`src/rtl/ll_pkg.sv`:
```
// Shared link-layer types: receive push-path sequencing states.
package ll_pkg;

   typedef enum logic [1:0] {
      RXP_OFFLINE,
      RXP_WAIT_STABLE,
      RXP_ONLINE,
      RXP_SUSPEND
   } rx_push_state_e;

endpackage

```
`src/rtl/ll_rx_push_ctrl.sv`:
```
// Receive push-path sequencer: link-up qualification, suspend handshake,
// and accepted-push statistics for the per-channel rx push gate.
module ll_rx_push_ctrl
   import ll_pkg::*;
#(
   parameter int STABLE_CYC = 16,
   parameter int CNT_WIDTH  = 16
) (
   input  logic                 clk_wr,
   input  logic                 rst_wr,
   input  logic                 link_up,
   input  logic                 ovrd_req,
   output logic                 ovrd_ack,
   input  logic                 rx_i_pushbit,
   input  logic                 rxfifo_full,
   input  logic                 stat_clr,
   output logic                 rx_online,
   output logic                 rx_i_push_ovrd,
   output logic                 rx_overflow,
   output logic [CNT_WIDTH-1:0] push_cnt
);

   localparam int SW = $clog2(STABLE_CYC + 1);

   rx_push_state_e state, state_nxt;
   logic [SW-1:0]  stab_cnt, stab_cnt_nxt;
   logic           online_nxt, ovrd_nxt, ack_nxt;
   logic           acc;

   always_ff @(posedge clk_wr) begin
      if (rst_wr) begin
         state          <= RXP_OFFLINE;
         stab_cnt       <= '0;
         rx_online      <= 1'b0;
         rx_i_push_ovrd <= 1'b1;
         ovrd_ack       <= 1'b0;
      end else begin
         state          <= state_nxt;
         stab_cnt       <= stab_cnt_nxt;
         rx_online      <= online_nxt;
         rx_i_push_ovrd <= ovrd_nxt;
         ovrd_ack       <= ack_nxt;
      end
   end

   always_comb begin
      state_nxt    = state;
      stab_cnt_nxt = stab_cnt;
      online_nxt   = 1'b0;
      ovrd_nxt     = 1'b1;
      ack_nxt      = 1'b0;

      // Link loss wins over everything, including a pending suspend.
      unique case (state)
         RXP_OFFLINE: begin
            if (link_up) begin
               state_nxt    = RXP_WAIT_STABLE;
               stab_cnt_nxt = SW'(1);
            end
         end
         RXP_WAIT_STABLE: begin
            if (!link_up)
               state_nxt = RXP_OFFLINE;
            else if (stab_cnt == SW'(STABLE_CYC))
               state_nxt = RXP_ONLINE;
            else
               stab_cnt_nxt = stab_cnt + SW'(1);
         end
         RXP_ONLINE: begin
            if (!link_up)
               state_nxt = RXP_OFFLINE;
            else if (ovrd_req)
               state_nxt = RXP_SUSPEND;
         end
         RXP_SUSPEND: begin
            if (!link_up)
               state_nxt = RXP_OFFLINE;
            else if (!ovrd_req)
               state_nxt = RXP_ONLINE;
         end
         default: state_nxt = RXP_OFFLINE;
      endcase

      if (state_nxt == RXP_OFFLINE)
         stab_cnt_nxt = '0;

      // Outputs are decoded from the next state so they change with the state register.
      unique case (state_nxt)
         RXP_ONLINE: begin
            online_nxt = 1'b1;
            ovrd_nxt   = 1'b0;
         end
         RXP_SUSPEND: begin
            online_nxt = 1'b1;
            ack_nxt    = 1'b1;
         end
         default: ;
      endcase
   end

   // Same qualification the push gate applies, so stats track real FIFO writes.
   assign acc = rx_i_pushbit & rx_online & ~rx_i_push_ovrd;

   always_ff @(posedge clk_wr) begin
      if (rst_wr) begin
         rx_overflow <= 1'b0;
         push_cnt    <= '0;
      end else if (stat_clr) begin
         rx_overflow <= 1'b0;
         push_cnt    <= CNT_WIDTH'(acc);
      end else begin
         rx_overflow <= rx_overflow | (acc & rxfifo_full);
         push_cnt    <= push_cnt + CNT_WIDTH'(acc);
      end
   end

endmodule

```
`config.mk`:
```
export PLATFORM = asap7
export DESIGN_NAME = ll_rx_push_ctrl
export DESIGN_NICKNAME = d
export VERILOG_FILES = /design/src/rtl/ll_pkg.sv /design/src/rtl/ll_rx_push_ctrl.sv
export SDC_FILE = /design/constraint.sdc
export NUM_CORES = 1
export LEC_CHECK = 0
export BUFFER_PORTS_ARGS = -buffer_cell BUFx2_ASAP7_75t_R
export CAP_MARGIN = 20
export CORE_ASPECT_RATIO = 1.5
export CORE_UTILIZATION = 57
export CORNER = BC
export CTS_CLUSTER_DIAMETER = 20
export CTS_CLUSTER_SIZE = 14
export DETAILED_ROUTE_END_ITERATION = 8
export PLACE_DENSITY = 0.89
export SLEW_MARGIN = 20
export SYNTH_ARGS = -nofsm -noshare
export SYNTH_HDL_FRONTEND = slang
export SYNTH_SLANG_ARGS = --single-unit
```
`constraint.sdc`:
```
# times in ps, capacitances in fF
create_clock -name clk_wr -period 300 [get_ports clk_wr]
set_clock_uncertainty 5 [all_clocks]
set_input_delay 30 -clock clk_wr [delete_from_list [all_inputs] [get_ports clk_wr]]
set_output_delay 30 -clock clk_wr [all_outputs]
set_load 5 [all_outputs]
```
### After elaboration in Yosys (flattened, before gate mapping)

Index checks and enable logic that the tools add are counted.

* add/sub/neg operators: 2
* $mul: 0
* div/mod/pow operators: 0
* magnitude comparators: 0
* equal/unequal tests: 9
* shift-type cells: 0
* multiplexer cells: 16
* bitwise gates (word level): 5
* reduce and logical (&&, ||, !) cells: 7

Operators by type and width (number)
* adder 16 x 1 -> 16 bit: 1
* 2-to-1 mux 5 bit: 3
* 2-to-1 mux 2 bit: 7
* one-hot mux 5 bit (2 select lines): 1
* equality test 2 bit, second input constant: 4
* one-hot mux 2 bit (4 select lines): 1
* != test 2 bit, second input constant: 3
* OR reduction 2 bit: 3
* adder 5 x 1 -> 5 bit, second input constant: 1
* equality test 5 bit, second input constant: 1
* zero test 2 bit: 2
* 2-to-1 mux 1 bit: 4
* AND reduction 4 bit: 1
* bitwise AND 1 bit: 3
* equality test 2 x 1 -> 1 bit, second input constant: 1
* nonzero test 2 bit: 1
* inverter 1 bit: 1
* OR 1 bit: 1

* register bits: 27
* bits in latches: 0
* bits in writable memories: 0
* ROM bits: 0
* input bits: 7
* output and inout bits: 20
* memories: 0

### Logic depth before layout (Yosys ltp)

Gate-level depths: netlist of run 1.

* word-level depth: 7
* mapped depth: 6

### Worst setup path before layout of run 1

Ideal clock, no wire load.

* path kind: register to register
* start point: register push_cnt[0]
* end point: register push_cnt[15]
* arrival time: 191.1 ps
* data required time: 279.8 ps
* slack: 88.6 ps
* stages on the path, launching flop included: 7
* path buffers: 1
* period minus slack after synthesis: 211.4 ps
* cells stage by stage: DFFHQNx1 OR3x1 OR4x1 BUFx6f OR5x2 OAI21x1 AND3x2

* longest elaborated chain between the ends: 1

RTL lines
* start, declared: RTL line ll_rx_push_ctrl.sv:20 `output logic [CNT_WIDTH-1:0] push_cnt`
* start signal, assigned: RTL line ll_rx_push_ctrl.sv:110 `push_cnt <= CNT_WIDTH'(acc);`
* start signal, assigned: RTL line ll_rx_push_ctrl.sv:113 `push_cnt <= push_cnt + CNT_WIDTH'(acc);`
* adder 16 x 1 -> 16 bit: RTL line ll_rx_push_ctrl.sv:113

Every way passes these cells.
A chain may end at the register's enable or synchronous reset.

### Worst setup path after layout of run 1

Same ends and word-level chain as after synthesis.

==> run_results.csv, run 1 <==
group,metric,value,unit
run_status,status,"completed",
finish,final_util,0.700,
pwr,p_leak,12.9,nW
synth,syn_area_per_cell,0.125,um^2
finish,drive_gt1_frac,0.326,
die,dieArea,58.4,um^2
critical_path,critPathMaxFanout,10,
die,num_rows,25,
pwr,power_density,9560,nW/um^2
synth,syn_nets,151,
sta,hold_violations,0,
sta,final-setup-viol-count,0,
sta,worst_pin_slew,81.5,ps
run,maxCapViolCount,0,
sta,fmax,4.43,GHz
global_routing,grt_pass1_vias,1202,
sta,min_period_over_period,0.753,
finish,final_nets,180,
critical_path,worstPathRequired,324,ps
global_routing,grtUsageTotal,0.0680,
synth,yosys_register_bits,26,
finish,diodes,0,
synth,synth_cells,144,
placement,dp.cells,216,
die,ios,27,
route,wl_per_cell,1.36,um
die,start_util,0.586,
sta,relSlewSlack,0.745,
critical_path,startpoint_type,"flop",
clock_tree,cts_buffers,3,
clock_tree,cts.sinks,26,
clock_tree,cts_tree,"done",
pwr,p_total,0.205,mW
synth,synth_area,17.9,um^2
clock_tree,clk_pin_slew_worst_paths,33,ps
route,ant_nets,0,
die,die_x,6.58,um
clock_tree,clock-root-buffer,"BUFx2",
placement,place_congestion,0.504,
pwr,ir_drop,2890,uV
route,num_vias,1246,
global_routing,grt_first_pass_wirelength,510,um
placement,dp_hpwl,251,um
synth,synth_ff_type,"DFFHQNx1",
synth,ys.warnings.count,1,
critical_path,endpoint_kind,"flop",
placement,port_buffers,26,
route,viasPerCell,5.61,
die,die_h,8.87,um
finish,syn_to_final_growth,19.3,%
clock_tree,post_cts_resized,0,
clock_tree,ctsHtreeMaxLevel,1,
die,core-area,30.6,um^2
route,first_pass_iters,2,
route,drt-initial-drc-count,37,
critical_path,path_class,"reg2reg",
finish,final_cells,222,
route,drc,0,
worst_hold_path,worstHoldPathType,"in2reg",
synth,async_flop_share,0,
sta,maxSlewViolCount,0,
global_routing,grt_start_max_net_pins,16,
placement,dpl-instance-area,20.9,um^2
clock_tree,clockBufferDepth,2,
sta,finalSetupTns,0,ps
critical_path,worstPathArrival,250,ps
synth,synth.distinct_cells,23,
route,wl,302,um
sta,rsz0062_at_grt,"false",
synth,yosysSeqAreaShare,0.422,
clock_tree,clk_latency,37,ps
sta,finalWorstPathRequiredPeriod,226,ps
global_routing,gr-total-overflow,0,
finish,fin_area,21.4,um^2
==> path summary, 6_finish.rpt <==
check,from,depth (start not counted),to,slack (ps)
hold reg to reg,push_cnt[7],1,push_cnt[7],44
setup reg to reg,push_cnt[0],5,push_cnt[15],74
hold / removal,stat_clr,3,push_cnt[0],5
setup / recovery,push_cnt[0],5,push_cnt[15],74
==> layer usage <==
| layer | vias to the layer above | global-route usage | routed length, um |
|---|---|---|---|
| M3 | 57 | 0.155 | 171 |
| M2 | 643 | 0.120 | 95 |
| M5 | 0 | 0.0290 | 16 |
| M4 | 21 | 0.0212 | 19 |
| M1 | 525 | - | - |
| M6 | 0 | 0 | 0 |
| M7 | - | 0 | 0 |
==> Yosys cell counts (3+ instances only) <==
| cell | count | area share |
|---|---|---|
| DFFHQNx1 | 26 | 0.42 |
| BUFx2 | 3 | 0.012 |
| NOR2x1 | 5 | 0.024 |
| AO21x1 | 6 | 0.029 |
| NAND2x1 | 8 | 0.039 |
| INVx1 | 29 | 0.071 |
| AND3x1 | 10 | 0.049 |
| OR4x1 | 5 | 0.028 |
| AND2x2 | 8 | 0.039 |
| AOI21x1 | 6 | 0.039 |
| OAI21x1 | 10 | 0.065 |
| AND4x1 | 3 | 0.017 |
| XNOR2x2 | 4 | 0.036 |
| OR3x1 | 5 | 0.024 |
| OR2x2 | 5 | 0.024 |
==> worst max-delay path, cell delays in order (launching register included) <==
cell      delay (ps)
DFFHQNx1          54
OR3x1             24
OR4x1             48
OR5x2             52
OAI21x1           11
AND3x2            22
==> cell usage in the layout, fill, tap and decap left out, types with 6 or more instances in the layout <==
master	n
AND3x1	10
DFFHQNx1	26
BUFx2	31
AND2x2	8
AO21x1	6
OAI21x1	10
INVx1	29
NAND2x1	8
AOI21x1	6
==> per-stage QoR <==
| stage | setup WS, ps | hold WS, ps |
|---|---|---|
| 2_1_floorplan | 88.6 | 19.7 |
| 3_3_place_gp | 79.5 | 36.2 |
| 3_5_place_dp | 76.5 | 36.9 |
| 4_1_cts | 75.3 | 5.12 |
| 5_1_grt | 67.3 | 4.26 |
| 6_report | 74.2 | 5.24 |
==> registers in the layout, summed over array words and instances (netlist names) <==
name	flops
ovrd_ack	1
push_cnt	16
rx_i_push_ovrd	1
rx_online	1
rx_overflow	1
stab_cnt	5
state	1
==> report_power, final <==
group          total, mW  switching [mW]  leakage (nW)  internal, mW
clock network     0.0615          0.0398         0.217        0.0218
logic             0.0114         0.00681          8.43       0.00460
registers          0.132         0.00145          4.24         0.130
total              0.205          0.0480          12.9         0.157
==> timing repair <==
| item | CTS | global route |
|---|---|---|
| setup buffers | 0 | 0 |
| hold buffers | 2 | 0 |
| hold endpoints to repair | 2 | 0 |
==> cells by family (layout without fill, tap and decap cells) <==
kind of cell | after synthesis | after routing | synth area share
AND/OR/NAND/NOR | 55 | 55 | 0.285
XOR/XNOR | 4 | 4 | 0.0357
AO/OA/AOI/OAI | 26 | 26 | 0.166
buffers and inverters | 33 | 61 | 0.0910
flip-flops | 26 | 26 | 0.422
==> layout make-up <==
type                       instances  area (um^2)
clock buffer                       4        0.335
fill                             166         9.20
inverter                          29         1.27
multi-input combinational         85         8.73
sequential                        26         7.58
tap                               50         1.46
timing repair buffer              28         2.04
Power figures use the tool's default switching activity.
==> run 2, diff against run 1 <==
ABC_AREA = 1   (was not set)
CORE_UTILIZATION = 51   (was 57)
PLACE_DENSITY = 0.83   (was 0.89)
clock period = 190 ps   (was 300 ps; I/O delays follow)
==> run_results.csv, run 2 <==
group,metric,value,unit
run_status,status,"completed",
synth,synth_ff_type,"DFFHQNx1",
global_routing,grt_start_max_net_pins,16,
pwr,p_leak,15.5,nW
pwr,power_density,12400,nW/um^2
clock_tree,clockBufferDepth,2,
pwr,clock_power_share,0.277,
finish,final_cells,278,
synth,synthTopCellsByArea,"DFFHQNx1 35%, AOI21x1 9.0%, NOR2x1 8.4%",
die,dieArea,73.8,um^2
synth,synth_area,21.9,um^2
synth,yosysTopAreaCellShare,0.346,
clock_tree,ctsHtreeMaxLevel,1,
clock_tree,cts_tree,"done",
worst_hold_path,hold_end,"push_cnt[0]",
finish,final_util,0.640,
critical_path,rr_worst_depth,5,
route,num_vias,1424,
finish,drive_gt1_frac,0.336,
pwr,switching_share,0.259,
sta,relSlewSlack,0.832,
route,m3_length,177,um
global_routing,grt_pass1_vias,1479,
clock_tree,clk_pin_slew_worst_paths,36,ps
synth,yosys_register_bits,26,
pwr,p_comb_frac,0.091,
critical_path,worstPathArrival,205,ps
route,m4_wirelength,21,um
sta,final-setup-viol-count,0,
clock_tree,clock-root-buffer,"BUFx2",
sta,finalSetupTns,0,ps
route,wl,313,um
finish,layout.cells.most_common_list,"36 x BUFx2, 33 x INVx1, 26 x DFFHQNx1",
finish,final_nets,228,
critical_path,regToRegEndpoint,"push_cnt[12]",
die,start_util,0.530,
pwr,p_total,0.328,mW
placement,dp.cells,267,
synth,yosysMostFrequentCell,"INVx1",
pwr,p_seq_frac,0.632,
synth,syn_nets,187,
synth,synth.distinct_cells,23,
synth,ys.warnings.count,1,
global_routing,gr-total-overflow,0,
clock_tree,clk_latency,39,ps
critical_path,startpoint_type,"flop",
finish,syn_to_final_growth,20.9,%
finish,top_regs,"push_cnt (16), stab_cnt (5)",
synth,synth_commonest_cells,"33 x INVx1, 26 x DFFHQNx1, 21 x NOR2x1, 19 x NAND2x1, 17 x AOI21x1",
global_routing,grt_first_pass_wirelength,564,um
pwr,p_int,0.243,mW
route,wl_m2,103,um
pwr,ir_drop,6720,uV
sta,worst_pin_slew,53.7,ps
worst_hold_path,hp-start,"rst_wr",
sta,finalWorstPathRequiredPeriod,181,ps
synth,async_flop_share,0,
run,maxCapViolCount,0,
finish,final_common_cell,"BUFx2",
finish,largest_reg_flops,16,
clock_tree,cts.sinks,26,
critical_path,endpoint_kind,"flop",
die,die_x,7.36,um
critical_path,path_class,"reg2reg",
global_routing,grtUsageTotal,0.0580,
critical_path,ff2ff_setup_slack,9,ps
sta,hold_ws,5.40,ps
sta,hold_violations,0,
route,drt-initial-drc-count,19,
finish,top_register,"push_cnt",
pwr,switchingPower,0.0850,mW
clock_tree,cts_setup_buffers,0,
route,ant_nets,0,
die,core-area,41.4,um^2
route,first_pass_iters,2,
route,wl_per_cell,1.13,um
critical_path,timing.rr.start,"rx_online",
placement,place_congestion,0.546,
synth,synth_area_leader_cell,"DFFHQNx1",
finish,diodes,0,
sta,fmax,5.53,GHz
route,drc,0,
synth,yosysSeqAreaShare,0.346,
critical_path,critPathMaxFanout,8,
clock_tree,cts_buffers,3,
sta,rsz0062_at_grt,"false",
sta,maxSlewViolCount,0,
die,die_h,10.0,um
synth,syn_area_per_cell,0.122,um^2
placement,port_buffers,26,
worst_hold_path,worstHoldPathType,"in2reg",
synth,synth_cells,180,
clock_tree,ctsHoldBuffers,7,
critical_path,worstPathRequired,214,ps
placement,dp_hpwl,265,um
sta,min_period_over_period,0.951,
worst_hold_path,holdPathStages,4,
die,num_rows,29,
route,viasPerCell,5.12,
clock_tree,post_cts_resized,0,
die,ios,27,
[run 2: worst max-delay path, cell delays in order (launching register included)]
cell	delay, ps
DFFHQNx1	63
NOR2x2	27
NAND3x2	21
NOR2x2	21
AO21x1	25
NOR2x2	7
[run 2: layout make-up]
| cell class | instances | area [um^2] |
|---|---|---|
| clock inverter | 1 | 0.0729 |
| inverter | 40 | 1.91 |
| timing repair buffer | 39 | 2.93 |
| clock buffer | 3 | 0.219 |
| multi-input combinational | 111 | 12.1 |
| sequential | 26 | 7.58 |
| fill | 221 | 14.9 |
| tap | 58 | 1.69 |
[run 2: worst max path at each step]
stage	endpoint	depth (start not counted)	slack [ps]	from
2_1_floorplan	push_cnt[12]	5	18	rx_online
3_3_place_gp	push_cnt[12]	5	13	rx_online
3_5_place_dp	push_cnt[12]	5	11	rx_online
4_1_cts	push_cnt[12]	5	10	rx_online
5_1_grt	push_cnt[11]	5	1	rx_online
6_report	push_cnt[12]	5	9	rx_online
[run 2: kinds of logic (layout without fill, tap and decap cells)]
family / Yosys count / after routing / synth area share
and+or+nand+nor: 71 / 71 / 0.353
buffers and inverters: 43 / 83 / 0.102
AOI/OAI and AO/OA: 38 / 38 / 0.184
DFF: 26 / 26 / 0.346
xor gates and xnor gates: 2 / 2 / 0.0153
[run 2: stage by stage]
stage          worst slack [ps]  area (um^2)
6_report                   9.33         26.5
5_1_grt                    1.34         26.5
3_3_place_gp               13.0         25.7
3_5_place_dp               11.0         25.7
4_1_cts                    9.93         26.5
2_1_floorplan              17.9         21.9
[run 2: per-layer routing]
layer | global-route usage | share of wire | vias up
M1 | - | - | 625
M2 | 0.106 | 0.33 | 740
M3 | 0.135 | 0.57 | 42
M4 | 0.0194 | 0.067 | 17
M5 | 0.0170 | 0.032 | 0
M6 | 0 | 0 | 0
M7 | 0 | 0 | -
[run 2: power by group through the flow]
stage	combinational, mW	sequential [mW]	clock, mW
final	0.0297	0.207	0.0909
after global routing	0.0311	0.208	0.0973
after CTS	0.0297	0.207	0.0922
after detailed placement	0.0266	0.215	0
after global placement	0.0266	0.215	0
after floorplan	0.0203	0.215	0
